File: config.mk
export PLATFORM = ihp-sg13g2
export DESIGN_NAME = nibble_code_lock
export DESIGN_NICKNAME = d
export VERILOG_FILES = /design/src/rtl/nibble_code_lock.sv
export SDC_FILE = /design/constraint.sdc
export NUM_CORES = 1
export LEC_CHECK = 0
export BUFFER_PORTS_ARGS = -buffer_cell sg13g2_buf_2
export CAP_MARGIN = 10
export CORE_MARGIN = 22
export CORE_UTILIZATION = 60
export CTS_CLUSTER_DIAMETER = 40
export DETAILED_ROUTE_END_ITERATION = 10
export PLACE_DENSITY = 0.84
export SYNTH_ARGS = -nofsm -noshare
export SYNTH_HDL_FRONTEND = slang
export SYNTH_SLANG_ARGS = --single-unit
File: constraint.sdc
create_clock -name clk -period 2.8 [get_ports clk]
set_input_delay 0.28 -clock clk [delete_from_list [all_inputs] [get_ports clk]]
set_output_delay 0.28 -clock clk [all_outputs]
set_load 0.005 [all_outputs]
File: src/rtl/nibble_code_lock.sv
// nibble_code_lock: digit-by-digit code entry lock with fail counting and timed lockout.
// Optional CODE_LOCK_AUTO_RELOCK_EN relocks after UNLOCK_TIMEOUT idle cycles in UNLOCKED.
module nibble_code_lock #(
  parameter int DIGITS = 4,
  parameter logic [DIGITS*4-1:0] RESET_CODE = 16'h1234,
  parameter int MAX_FAILS = 3,
  parameter int LOCKOUT_CYCLES = 16,
  parameter int UNLOCK_TIMEOUT = 32
) (
  input  logic                clk,
  input  logic                rst_n,
  input  logic [3:0]          din,
  input  logic                din_valid,
  input  logic                clear,
  input  logic                relock,
  input  logic                load_code,
  input  logic [DIGITS*4-1:0] code_in,
  output logic                unlocked,
  output logic                locked_out,
  output logic                fail_pulse,
  output logic [2:0]          digit_idx,
  output logic [2:0]          fail_cnt
);
  // state bits double as the unlocked/locked_out flops
  localparam logic [1:0] ENTRY = 2'b00, UNLOCKED = 2'b01, LOCKOUT = 2'b10;
  localparam int TW = $clog2(LOCKOUT_CYCLES + 1);
  localparam logic [2:0] LAST = 3'(DIGITS - 1);
  localparam logic [2:0] MAXF = 3'(MAX_FAILS);
  logic [1:0] state;
  logic [DIGITS*4-1:0] code;
  logic [TW-1:0] timer;
  logic mismatch;
  logic digit_miss;
`ifdef CODE_LOCK_AUTO_RELOCK_EN
  localparam int RW = $clog2(UNLOCK_TIMEOUT + 1);
  logic [RW-1:0] idle_cnt;
`endif
  assign digit_miss = din != code[{digit_idx, 2'b00} +: 4];
  assign unlocked = state[0];
  assign locked_out = state[1];
  always_ff @(posedge clk or negedge rst_n)
    if (!rst_n) begin
      state <= ENTRY;
      code <= RESET_CODE;
      digit_idx <= '0;
      mismatch <= 1'b0;
      fail_cnt <= '0;
      timer <= '0;
      fail_pulse <= 1'b0;
`ifdef CODE_LOCK_AUTO_RELOCK_EN
      idle_cnt <= '0;
`endif
    end else begin
      fail_pulse <= 1'b0;
      if (state == ENTRY) begin
        if (clear) begin
          digit_idx <= '0;
          mismatch <= 1'b0;
        end else if (din_valid) begin
          if (digit_idx == LAST) begin
            digit_idx <= '0;
            mismatch <= 1'b0;
            if (!mismatch && !digit_miss) begin
              state <= UNLOCKED;
              fail_cnt <= '0;
`ifdef CODE_LOCK_AUTO_RELOCK_EN
              idle_cnt <= '0;
`endif
            end else begin
              fail_pulse <= 1'b1;
              fail_cnt <= fail_cnt + 3'd1;
              if (fail_cnt + 3'd1 == MAXF) begin
                state <= LOCKOUT;
                timer <= TW'(LOCKOUT_CYCLES);
              end
            end
          end else begin
            mismatch <= mismatch | digit_miss;
            digit_idx <= digit_idx + 3'd1;
          end
        end
      end else if (state == UNLOCKED) begin
        if (load_code) code <= code_in;
`ifdef CODE_LOCK_AUTO_RELOCK_EN
        idle_cnt <= load_code ? '0 : idle_cnt + RW'(1);
        if (relock || (!load_code && idle_cnt == RW'(UNLOCK_TIMEOUT - 1))) begin
`else
        if (relock) begin
`endif
          state <= ENTRY;
          digit_idx <= '0;
        end
      end else begin
        if (timer == TW'(1)) begin
          state <= ENTRY;
          fail_cnt <= '0;
          timer <= '0;
        end else begin
          timer <= timer - TW'(1);
        end
      end
    end
endmodule

# Word-level counts from Yosys, hierarchy flattened
# Cells that the tools add are included.
# W data, S select, Z words.
[word_totals]
regBits = 31
output_inout_bits = 9
word_cells = 80
[op_classes]
add_sub_neg = 3
n_eq_ne = 14
shift = 1
n_mux = 38
n_bitwise = 2
n_reduce_logical = 15
[ops]
columns = ["op", "n"]
rows = [
  ["$mux W5", 8],
  ["$mux W3", 13],
  ["$mux W2", 9],
  ["$shiftx A16 B6 Y4", 1],
  ["$reduce_and A6 Y1", 2],
  ["$mux W1", 8],
  ["$ne A2 B2 Y1 const B", 4],
  ["$reduce_bool A2 Y1", 4],
  ["$add A3 B1 Y3 const B", 2],
  ["$eq A3 B2 Y1 const B", 2],
  ["$ne A3 B3 Y1 const B", 2],
  ["$reduce_and A3 Y1", 2],
  ["$eq A5 B1 Y1 const B", 1],
  ["$reduce_and A5 Y1", 1],
  ["$sub A5 B1 Y5 const B", 1],
  ["$ne A2 B1 Y1 const B", 2],
  ["$ne A4 B4 Y1", 1],
  ["$ne A3 B1 Y1 const B", 1],
  ["$reduce_bool A3 Y1", 1],
  ["$eq A2 B1 Y1 const B", 1],
  ["$logic_not A1 Y1", 2],
  ["$logic_not A2 Y1", 1],
  ["$reduce_and A2 Y1", 1],
  ["$logic_and A1 B1 Y1", 1],
  ["2 further kinds", 2],
]

# Logic depth before layout (Yosys ltp)
# Gate-level depths: netlist of the first run.
[logic_depth]
depth_word = 9
ltp_mapped = 9
depth_no_buf = 6

# Least setup slack after synthesis of the first run
# Ideal clock, no wire load.
[synth_timing]
path_kind = "reg-to-reg"
startpoint = "register digit_idx[1]"
endpoint = "register timer[1]"
setup_time_ns = 0.117
arrival_ns = 1.078
setup_slack_ns = 1.605
path_stages_with_launch = 7
cell_sequence = "dfrbpq_1 -> mux2_2 -> nand2_1 -> nand4_1 -> a221oi_1 -> a21o_2 -> a21o_1"
[synth_between]
elab_chain_cells = 6
word_cells_on_any_way = 8
cone_classes = "eq/ne: 4; shift: 1; reduce/logical: 3"
[synth_rtl]
columns = ["item", "line", "rtl"]
rows = [
  ["from (decl)", "21", "output logic [2:0] digit_idx,"],
  ["from (signal assigned)", "79", "digit_idx <= digit_idx + 3'd1;"],
  ["$shiftx A16 B6 Y4", "38", "assign digit_miss = din != code[{digit_idx, 2'b00} +: 4];"],
  ["$ne A4 B4 Y1", "38", ""],
  ["$logic_not A1 Y1", "63", "if (!mismatch && !digit_miss) begin"],
  ["$logic_and A1 B1 Y1", "63", ""],
  ["$ne A2 B2 Y1 (no source line)", "-", ""],
  ["$reduce_and A6 Y1 (no source line) *", "-", ""],
  ["to (signal assigned)", "74", "timer <= TW'(LOCKOUT_CYCLES);"],
  ["to (signal assigned)", "99", "timer <= timer - TW'(1);"],
  ["to (decl)", "31", "logic [TW-1:0] timer;"],
]
# Every way passes the cells marked *; elsewhere a longest branch is shown, timed or not.
# A chain may end at the register's enable or synchronous reset.

# Worst setup path in the final report of the first run
[layout_timing]
startpoint = "register digit_idx[0]"
endpoint = "register fail_cnt[1]"
[layout_between]
elab_chain_cells = 9
word_cells_on_any_way = 12
cone_classes = "eq/ne: 3; shift: 1; mux: 5; reduce/logical: 3"
[layout_rtl]
columns = ["item", "line", "rtl"]
rows = [
  ["$shiftx A16 B6 Y4", "38", ""],
  ["$ne A4 B4 Y1", "38", ""],
  ["$logic_not A1 Y1", "63", ""],
  ["$logic_and A1 B1 Y1", "63", ""],
  ["$mux W3", "63", ""],
  ["$mux W3", "60", "if (digit_idx == LAST) begin"],
  ["$mux W3", "59", "end else if (din_valid) begin"],
  ["$mux W3", "56", "if (clear) begin"],
  ["$mux W3", "55", "if (state == ENTRY) begin"],
  ["to (signal assigned)", "71", "fail_cnt <= fail_cnt + 3'd1;"],
  ["to (decl)", "22", "output logic [2:0] fail_cnt"],
]
# Several ways; a longest one is shown, not always the timed one. The select of a mux whose other input is x is not followed.

==> flow_summary.json, run 1 <==
{
  "status": "finished clean",
  "grt_pass1_vias": 1440,
  "post_drt_wl_per_cell_um": 26.60,
  "initial_core_util_pct": 63.10,
  "grt_pass1_wl_um": 9115,
  "startpoint_type": "register",
  "tap_cells": 0,
  "drt-pass1-iter-count": 4,
  "tns_ns": 0,
  "postRouteAntennaNets": 0,
  "drc_errors": 0,
  "drt_iter0_drc": 89,
  "wl_metal2_um": 3054,
  "setup_viol": 0,
  "crit_end": "fail_cnt[1]$_DFFE_PN0P_",
  "r2r_slack_ns": 1.37,
  "r2r_start": "digit_idx[0]$_DFFE_PN0P_",
  "dpl.hpwl_um": 4557,
  "hp-class": "input pin to register",
  "cp.arrival_ns": 1.52,
  "final-hold-violation-count": 0,
  "max_freq_mhz": 700.6,
  "worst_pin_slew_ns": 0.2772,
  "rsz0062_at_grt": "no",
  "n_antenna_cell": 0,
  "syn_area_per_cell_um2": 18.15,
  "cts_root_buf": "buf_4",
  "wl_metal3_um": 2347,
  "routed_wl_um": 5719,
  "dr_wl_metal4_um": 318,
  "fin_crit_sh_pct": 50.98,
  "grt_max_degree": 9,
  "seq_area_frac_synth_pct": 49.79,
  "drive_above_1_share_pct": 21.86,
  "end_kind": "register",
  "startpoint": "digit_idx[0]$_DFFE_PN0P_",
  "ff2ff_path_depth": 7,
  "crit_path_frequent_cell": "o21ai_1",
  "cp_slowest_cell": "dfrbpq_1",
  "power_mw": 1.594,
  "globalplace.congestion": 0.5321,
  "drv_fanout": 0,
  "final_core_util_pct": 70.76,
  "clockBufferDepth": 2,
  "max-vdd-ir-drop_mv": 4.723,
  "fin_crit_ns": 1.427,
  "die_y_um": 115.3,
  "final_max_slew_viol_count": 0,
  "max_cap_violations": 0,
  "numCtsBuffers": 9,
  "maxSlewHeadroom_pct": 88.95,
  "r2r-end": "fail_cnt[1]$_DFFE_PN0P_",
  "power.leakage_nw": 107.3,
  "synth_area_um2": 3050,
  "place_area_um2": 3284,
  "cts_tree": "done",
  "finalNetCount": 242,
  "crit_path_max_fanout": 8,
  "die-area_um2": 13290,
  "synth_seq_cells": 31,
  "critPathMaxStageDelay_ns": 0.30,
  "yosysUniqueCellTypes": 31,
  "fin_skew_ns": 0.004839,
  "viasPerCell": 6.530,
  "ctsResizeCount": 0,
  "cts_max_level": 3,
  "antenna_found_initial": 0,
  "clock-sinks": 31,
  "final_area_um2": 3420,
  "cts_setup_buffers": 0,
  "numPortBuffers": 34,
  "io_pins": 35,
  "critPathKind": "register to register",
  "grt_usage_pct": 6.280,
  "required_ns": 2.89,
  "cts.clk_slew.worst_paths_ns": 0.04,
  "synth_fp_nets": 194,
  "syn_inst": 168,
  "postCtsHoldBufs": 0,
  "pwr_density_cell_nw_per_um2": 466.2,
  "overflow": 0,
  "row_count": 18,
  "yosysWarnings": 1,
  "vias": 1404,
  "syn_to_final_growth_pct": 12.14,
  "die_w_um": 115.3,
  "insertion_delay_ns": 0.22,
  "holdWs_ns": 0.2044,
  "path_cells": "buf_1 > nand3b_1 > nor2_1 > a22oi_1 > o21ai_1 > nand2_1 > o21ai_1",
  "core_area_um2": 4834
}
==> worst max-delay path: cells and delay by family, from the launching register on <==
family                 cells  cell delay, ns
flip-flops                 1            0.30
AND/OR/NAND/NOR            3            0.34
AO/OA/AOI/OAI              3            0.45
buffers and inverters      1            0.21
==> logic make-up (layout without fill, tap and decap cells) <==
| kind of cell | Yosys count | in the layout | synth area share [%] |
|---|---|---|---|
| multiplexers | 17 | 17 | 11.54 |
| flip-flops | 31 | 31 | 49.79 |
| AND/OR/NAND/NOR | 70 | 70 | 20.11 |
| XOR/XNOR | 2 | 2 | 0.9518 |
| buffers and inverters | 13 | 60 | 5.890 |
| AO/OA/AOI/OAI | 35 | 35 | 11.72 |
==> through the flow <==
stage,cells,worst slack [ns]
6_report,215,1.373
5_1_grt,215,1.239
4_1_cts,215,1.395
3_5_place_dp,205,1.404
3_3_place_gp,205,1.446
2_1_floorplan,168,1.605
==> layout by cell type (no fill, tap or decap), types with 5 or more instances in the layout <==
master / Yosys / layout
nand2_1: 16 / 16
nor3_1: 6 / 6
and2_1: 5 / 5
nor2_1: 13 / 13
mux2_1: 13 / 13
nand3_1: 7 / 7
a21o_1: 5 / 5
inv_1: 6 / 7
buf_1: 2 / 10
buf_2: 2 / 34
nand2b_1: 8 / 8
dfrbpq_1: 31 / 31
buf_4: 0 / 9
o21ai_1: 20 / 20
==> cell type report <==
| type | instances | area (µm²) |
|---|---|---|
| Sequential cell | 31 | 1519 |
| Fill cell | 229 | 1413 |
| Multi-Input combinational cell | 124 | 1352 |
| Timing Repair Buffer | 44 | 381.0 |
| Clock buffer | 9 | 130.6 |
| Inverter | 6 | 32.66 |
| Clock inverter | 1 | 5.443 |
==> sequential cells by signal, summed over array words and instances, names as in the netlist <==
name,count
code,16
digit_idx,3
fail_cnt,3
fail_pulse,1
mismatch,1
state,2
timer,5
==> synthesized netlist by cell type <==
library cell	count	area, µm²
nand3b_1	2	25.40
a21oi_2	1	14.52
a22oi_1	3	32.55
or2_1	4	36.29
a21oi_1	4	36.29
nand2_1	16	116.1
buf_16	2	90.72
mux4_1	2	76.20
mux2_1	13	235.9
inv_1	6	32.66
nor3_1	6	54.43
buf_2	2	18.14
or4_1	2	29.03
dfrbpq_1	31	1519
and2_1	5	45.36
nand2b_1	8	72.58
xor2_1	1	14.52
nor4_1	1	10.89
buf_8	1	23.59
nand4_1	2	21.77
nand3_1	7	63.50
o21ai_1	20	181.4
xnor2_1	1	14.52
a221oi_1	1	14.52
nor2_1	13	94.35
nor2b_1	2	18.14
a21o_2	1	14.52
mux2_2	2	39.92
or3_1	2	25.40
a21o_1	5	63.50
buf_1	2	14.52
==> report_power, final <==
part | total (mW) | switching (mW) | internal, mW
logic | 0.461 | 0.225 | 0.236
registers | 0.914 | 0.0896 | 0.824
clock network | 0.220 | 0.102 | 0.118
total | 1.59 | 0.416 | 1.18
==> per-layer routing <==
metal   vias to the layer above  track usage (%)  share of wire, %
Metal5                        -                0                 0
Metal4                        0           0.1408               5.6
Metal3                       58            9.022                41
Metal2                      629            17.04                53
Metal1                      717                -                 -
==> how the worst min path moves through the flow <==
| stage | startpoint | to | slack (ns) | cells past startpoint |
|---|---|---|---|---|
| after floorplan | code[9]$_DFFE_PN1P_ | code[9]$_DFFE_PN1P_ | 0.26 | 2 |
| after global placement | code[9]$_DFFE_PN1P_ | code[9]$_DFFE_PN1P_ | 0.27 | 2 |
| after detailed placement | code[5]$_DFFE_PN1P_ | code[5]$_DFFE_PN1P_ | 0.28 | 2 |
| after CTS | code_in[9] | code[9]$_DFFE_PN1P_ | 0.20 | 2 |
| after global routing | code_in[4] | code[4]$_DFFE_PN1P_ | 0.19 | 2 |
| final | code_in[9] | code[9]$_DFFE_PN1P_ | 0.20 | 2 |
(Power assumes the default switching activity.)
==> inputs of run 2 (changes only) <==
--- a/config.mk
+++ b/config.mk
@@ -5,13 +5,14 @@
 export SDC_FILE = /design/constraint.sdc
 export NUM_CORES = 1
 export LEC_CHECK = 0
+export ABC_AREA = 1
 export BUFFER_PORTS_ARGS = -buffer_cell sg13g2_buf_2
 export CAP_MARGIN = 10
 export CORE_MARGIN = 22
-export CORE_UTILIZATION = 60
+export CORE_UTILIZATION = 55
 export CTS_CLUSTER_DIAMETER = 40
 export DETAILED_ROUTE_END_ITERATION = 10
-export PLACE_DENSITY = 0.84
+export PLACE_DENSITY = 0.77
 export SYNTH_ARGS = -nofsm -noshare
 export SYNTH_HDL_FRONTEND = slang
 export SYNTH_SLANG_ARGS = --single-unit
==> constraint.sdc (replaced) <==
create_clock -name clk -period 1.5 [get_ports clk]
set_input_delay 0.15 -clock clk [delete_from_list [all_inputs] [get_ports clk]]
set_output_delay 0.15 -clock clk [all_outputs]
set_load 0.005 [all_outputs]
==> flow_summary.json, run 2 <==
{
  "syn_to_final_growth_pct": 14.58,
  "startpoint_type": "register",
  "tap_cells": 0,
  "row_count": 19,
  "multi_input_area_um2": 1344,
  "largest_reg_flops": 16,
  "drv_fanout": 0,
  "grt_pass1_wl_um": 9158,
  "yosysWarnings": 1,
  "die-area_um2": 14180,
  "overflow": 0,
  "preCtsSetupSlack_ns": 0.1325,
  "r2r_slack_ns": 0.20,
  "synth_fp_nets": 239,
  "final_max_slew_viol_count": 0,
  "clock-sinks": 31,
  "yosys.area.top_type_share_pct": 49.00,
  "rsz0062_at_grt": "no",
  "end_kind": "register",
  "synth_top_cell_by_area": "dfrbpq_1",
  "postRouteAntennaNets": 0,
  "syn_inst": 213,
  "final_area_um2": 3551,
  "numPortBuffers": 34,
  "drt-pass1-iter-count": 4,
  "numCtsBuffers": 9,
  "required_ns": 1.60,
  "n_fill_cell": 303,
  "area.sequential_um2": 1520,
  "final_cell_count_no_fill": 263,
  "path_cells": "inv_8 > nand2_1 > nor2b_1 > nor2_1 > nand2_2 > nand2_1 > nand2_1 > nand2_1 > nand2_1 > nor2b_1 > nand3_1 > nand2_2 > nand2_1 > nand2_1",
  "cts_max_level": 3,
  "place_area_um2": 3413,
  "clockBufferDepth": 2,
  "max_freq_mhz": 766.6,
  "crit_path_frequent_cell": "nand2_1",
  "initial_core_util_pct": 57.62,
  "vias": 1421,
  "ys.flop_type": "dfrbpq_1",
  "fin_crit_ns": 1.305,
  "dpl.hpwl_um": 4466,
  "final_common_cell": "nand2_1",
  "regMostFlops": "code",
  "finalWorstSetupSlack_ns": 0.1955,
  "post_drt_wl_per_cell_um": 21.01,
  "final-hold-violation-count": 0,
  "finalNetCount": 290,
  "ctsResizeCount": 0,
  "crit_path_max_fanout": 8,
  "fin_skew_ns": 0.004954,
  "io_pins": 35,
  "reg_top3": "code (16), timer (5)",
  "cp_slowest_cell": "dfrbpq_2",
  "cts.clk_slew.worst_paths_ns": 0.04,
  "routed_wl_um": 5525,
  "placed_cells": 253,
  "synth_most_common_cell": "nand2_1",
  "drt_iter0_drc": 25,
  "grt_max_degree": 9,
  "die_y_um": 119.1,
  "globalplace.congestion": 0.5021,
  "netlist_top_cells_area": "dfrbpq_1 (49%), nand2_1 (12%), nor2_1 (4.9%)",
  "cts_root_buf": "buf_4",
  "seq_area_frac_synth_pct": 49.00,
  "synthTopCellsByCount": "nand2_1 (53), dfrbpq_1 (31), inv_1 (25), nor2_1 (21), a21oi_1 (15)",
  "pwr_density_cell_nw_per_um2": 916.9,
  "hp-class": "input pin to register",
  "fin_crit_sh_pct": 86.97,
  "syn_area_per_cell_um2": 14.55,
  "synth_seq_cells": 31,
  "cts_tree": "done",
  "grt_pass1_vias": 1497,
  "postCtsHoldBufs": 0,
  "cp.arrival_ns": 1.40,
  "drive_above_1_share_pct": 21.67,
  "grt_usage_pct": 5.966,
  "critPathKind": "register to register",
  "n_antenna_cell": 0,
  "max-vdd-ir-drop_mv": 7.143,
  "worst_pin_slew_ns": 0.2563,
  "antenna_found_initial": 0,
  "critPathMaxStageDelay_ns": 0.26,
  "synth_area_um2": 3099,
  "max_cap_violations": 0,
  "status": "finished clean",
  "yosysUniqueCellTypes": 23,
  "die_w_um": 119.1,
  "drc_errors": 0,
  "viasPerCell": 5.403,
  "core_area_um2": 5378,
  "insertion_delay_ns": 0.22,
  "power.leakage_nw": 127.6,
  "tns_ns": 0,
  "final_cell_mix": "nand2_1 (53), buf_2 (34), dfrbpq_1 (30)",
  "maxSlewHeadroom_pct": 89.78,
  "cts_setup_buffers": 0,
  "setup_viol": 0
}
[run 2: kinds of logic after synthesis]
group	synth area share, %
flops	49.00
xor+xnor	1.874
buf+inv	7.611
simple gates	30.09
compound gates	7.904
mux	3.513
[run 2: final cells by class]
cell class	instances	share of cell area (%)
clock inverters	1	0.1533
inverters	28	4.752
repair buffers	44	10.73
multi-input cells	150	37.86
clock buffers	9	3.679
flip-flops and latches	31	42.82
[run 2: critical path, delay by kind of cell (launching register included)]
kind | cells | cell delay, ns
AND/OR/NAND/NOR | 13 | 0.88
flip-flops | 1 | 0.26
buffers and inverters | 1 | 0.04
[run 2: stage by stage]
stage | hold WS (ns) | power (mW) | util, %
6_report | 0.07237 | 3.256 | 66.03
4_1_cts | 0.06754 | 3.271 | 65.99
5_1_grt | 0.05642 | 3.492 | 66.03
3_5_place_dp | 0.2871 | 2.853 | 63.46
3_3_place_gp | 0.2811 | 2.822 | 63.46
2_1_floorplan | 0.2315 | 2.596 | -
[run 2: path summary, 6_finish.rpt]
path,start,end,cells past startpoint
max in group asynchronous,rst_n,code[3]$_DFFE_PN0P_,2
min in group asynchronous,rst_n,code[11]$_DFFE_PN0P_,1
hold reg to reg,code[6]$_DFFE_PN0P_,code[6]$_DFFE_PN0P_,2
setup / recovery,digit_idx[0]$_DFFE_PN0P_,timer[2]$_DFFE_PN0P_,14
hold / removal,code_in[12],code[12]$_DFFE_PN1P_,2
setup reg to reg,digit_idx[0]$_DFFE_PN0P_,timer[2]$_DFFE_PN0P_,14
[run 2: per-layer routing]
metal	share of wire, %	GRT usage [%]	wire length [µm]	vias up
Metal1	-	-	-	793
Metal2	57	16.10	3146	616
Metal3	42	8.731	2336	12
Metal4	0.76	0	42	0
Metal5	0	0	0	-
[run 2: power breakdown]
part	switching (mW)	internal (mW)	total (mW)
registers	0.160	1.61	1.77
logic	0.599	0.474	1.07
clock network	0.196	0.221	0.417
total	0.954	2.30	3.26
==> inputs of run 3 (changes only) <==
--- a/config.mk
+++ b/config.mk
@@ -8,7 +8,7 @@
 export ABC_AREA = 1
 export BUFFER_PORTS_ARGS = -buffer_cell sg13g2_buf_2
 export CAP_MARGIN = 10
-export CORE_MARGIN = 22
+export CORE_MARGIN = 20
 export CORE_UTILIZATION = 55
 export CTS_CLUSTER_DIAMETER = 40
 export DETAILED_ROUTE_END_ITERATION = 10
==> flow_summary.json, run 3 (synthesized netlist as in run 2, its figures left out) <==
{
  "status": "finished clean",
  "n_antenna_cell": 0,
  "required_ns": 1.59,
  "overflow": 0,
  "die_y_um": 115.1,
  "startpoint": "digit_idx[0]$_DFFE_PN0P_",
  "drive_above_1_share_pct": 21.67,
  "syn_to_final_growth_pct": 14.58,
  "drt_iter0_drc": 43,
  "max_cap_violations": 0,
  "clockBufferDepth": 2,
  "switching_share_pct": 29.05,
  "crit_buf_inv": 0,
  "max-vdd-ir-drop_mv": 15.39,
  "core_area_um2": 5378,
  "critPathMaxStageDelay_ns": 0.25,
  "drt-pass1-iter-count": 4,
  "io_pins": 35,
  "cp_slowest_cell": "dfrbpq_2",
  "startpoint_type": "register",
  "row_count": 19,
  "postRouteAntennaNets": 0,
  "largest_reg_flops": 16,
  "maxSlewHeadroom_pct": 89.47,
  "crit_end": "fail_cnt[1]$_DFFE_PN0P_",
  "reg_top3": "code (16), timer (5)",
  "critical_path.top_delay_family": "simple AND/OR/NAND/NOR gates",
  "worst_pin_slew_ns": 0.2641,
  "fin_crit_ns": 1.313,
  "die-area_um2": 13240,
  "viasPerCell": 5.285,
  "path_cells": "nand2_2 > nor2b_1 > nor2_1 > nand2_1 > nand2_2 > nand2_1 > nand2_1 > nor2_1 > nand3_1 > nand2_1 > a21oi_1",
  "final_cell_mix": "nand2_1 (53), buf_2 (34), dfrbpq_1 (30)",
  "hp-class": "input pin to register",
  "rsz0062_at_grt": "no",
  "die_w_um": 115.1,
  "power.leakage_nw": 126.0,
  "drc_errors": 0,
  "fin_skew_ns": 0.008500,
  "crit_path_frequent_cell": "nand2_1",
  "power.share.combinational_pct": 32.9,
  "post_drt_wl_per_cell_um": 20.25,
  "regMostFlops": "code",
  "r2r-end": "fail_cnt[1]$_DFFE_PN0P_",
  "final-hold-violation-count": 0,
  "grt_usage_pct": 6.301,
  "final_area_um2": 3551,
  "cts_tree": "done",
  "max_freq_mhz": 761.8,
  "cts_root_buf": "buf_4",
  "finalNetCount": 290,
  "intPower_mw": 2.302,
  "final_common_cell": "nand2_1",
  "initial_core_util_pct": 57.62,
  "r2r_slack_ns": 0.19,
  "tns_ns": 0,
  "drv_fanout": 0,
  "numPortBuffers": 34,
  "globalplace.congestion": 0.5054,
  "final_max_slew_viol_count": 0,
  "dpl.hpwl_um": 4274,
  "r2r_start": "digit_idx[0]$_DFFE_PN0P_",
  "critPathKind": "register to register",
  "end_kind": "register",
  "antenna_found_initial": 0,
  "numCtsBuffers": 9,
  "grt_pass1_wl_um": 8748,
  "cts.clk_slew.worst_paths_ns": 0.04,
  "crit_cells": 11,
  "crit_path_max_fanout": 7,
  "cts_setup_buffers": 0,
  "ctsResizeCount": 0,
  "place_area_um2": 3413,
  "cts_max_level": 3,
  "routed_wl_um": 5326,
  "grt_pass1_vias": 1489,
  "ff2ff_path_depth": 11,
  "cp.arrival_ns": 1.41,
  "tap_cells": 0,
  "setup_viol": 0,
  "netSwitchingPower_uw": 942.6,
  "postCtsHoldBufs": 0,
  "p_seq_share_pct": 54.3,
  "fin_crit_sh_pct": 87.52,
  "grt_max_degree": 9,
  "insertion_delay_ns": 0.22,
  "pwr-share-clk_pct": 12.7,
  "pwr_density_cell_nw_per_um2": 913.7,
  "clock-sinks": 31,
  "vias": 1390
}
-- run 3: cell counts in the layout (fill, tap and decap cells not counted) --
Identical to the previous run, type by type.
-- run 3: power groups by stage --
stage / clock network [mW] / registers [mW] / logic [mW]
detailed placement: 0 / 1.78 / 1.07
CTS: 0.427 / 1.76 / 1.07
global route: 0.465 / 1.80 / 1.22
floorplan: 0 / 1.73 / 0.871
finish: 0.413 / 1.76 / 1.07
global placement: 0 / 1.77 / 1.05
-- run 3: per-stage QoR --
stage	utilization, %	setup slack (ns)	hold WS [ns]	std cells	total power, mW
after CTS	65.99	0.09885	0.05860	263	3.264
after floorplan	-	0.3419	0.2315	213	2.596
after global placement	63.46	0.1557	0.2823	253	2.816
after detailed placement	63.46	0.1122	0.2869	253	2.843
final	66.03	0.1873	0.07032	263	3.244
after global routing	66.03	0.004512	0.05157	263	3.483
-- run 3: layer usage --
layer	global-route usage, %	share of wire (%)	wire length [µm]
Metal2	15.09	55	2930
Metal3	10.63	44	2321
Metal4	0	1.4	74
Metal5	0	0	0
-- run 3: final cells by class --
cell class | instances | area [µm²]
clock inverters | 1 | 5.443
inverters | 28 | 168.7
repair buffers | 44 | 381.0
flip-flops and latches | 31 | 1520
clock buffers | 9 | 130.6
fillers | 306 | 1827
multi-input cells | 150 | 1344
-- run 3: worst min path at each step --
| stage | start | end | slack (ns) | cells past startpoint |
|---|---|---|---|---|
| after CTS | code_in[2] | code[2]$_DFFE_PN1P_ | 0.06 | 2 |
| after global routing | code_in[5] | code[5]$_DFFE_PN1P_ | 0.05 | 2 |
| after floorplan | code_in[2] | code[2]$_DFFE_PN1P_ | 0.23 | 1 |
| after detailed placement | code[6]$_DFFE_PN0P_ | code[6]$_DFFE_PN0P_ | 0.29 | 2 |
| after global placement | mismatch$_DFFE_PN0P_ | mismatch$_DFFE_PN0P_ | 0.28 | 2 |
| final | code_in[2] | code[2]$_DFFE_PN1P_ | 0.07 | 2 |
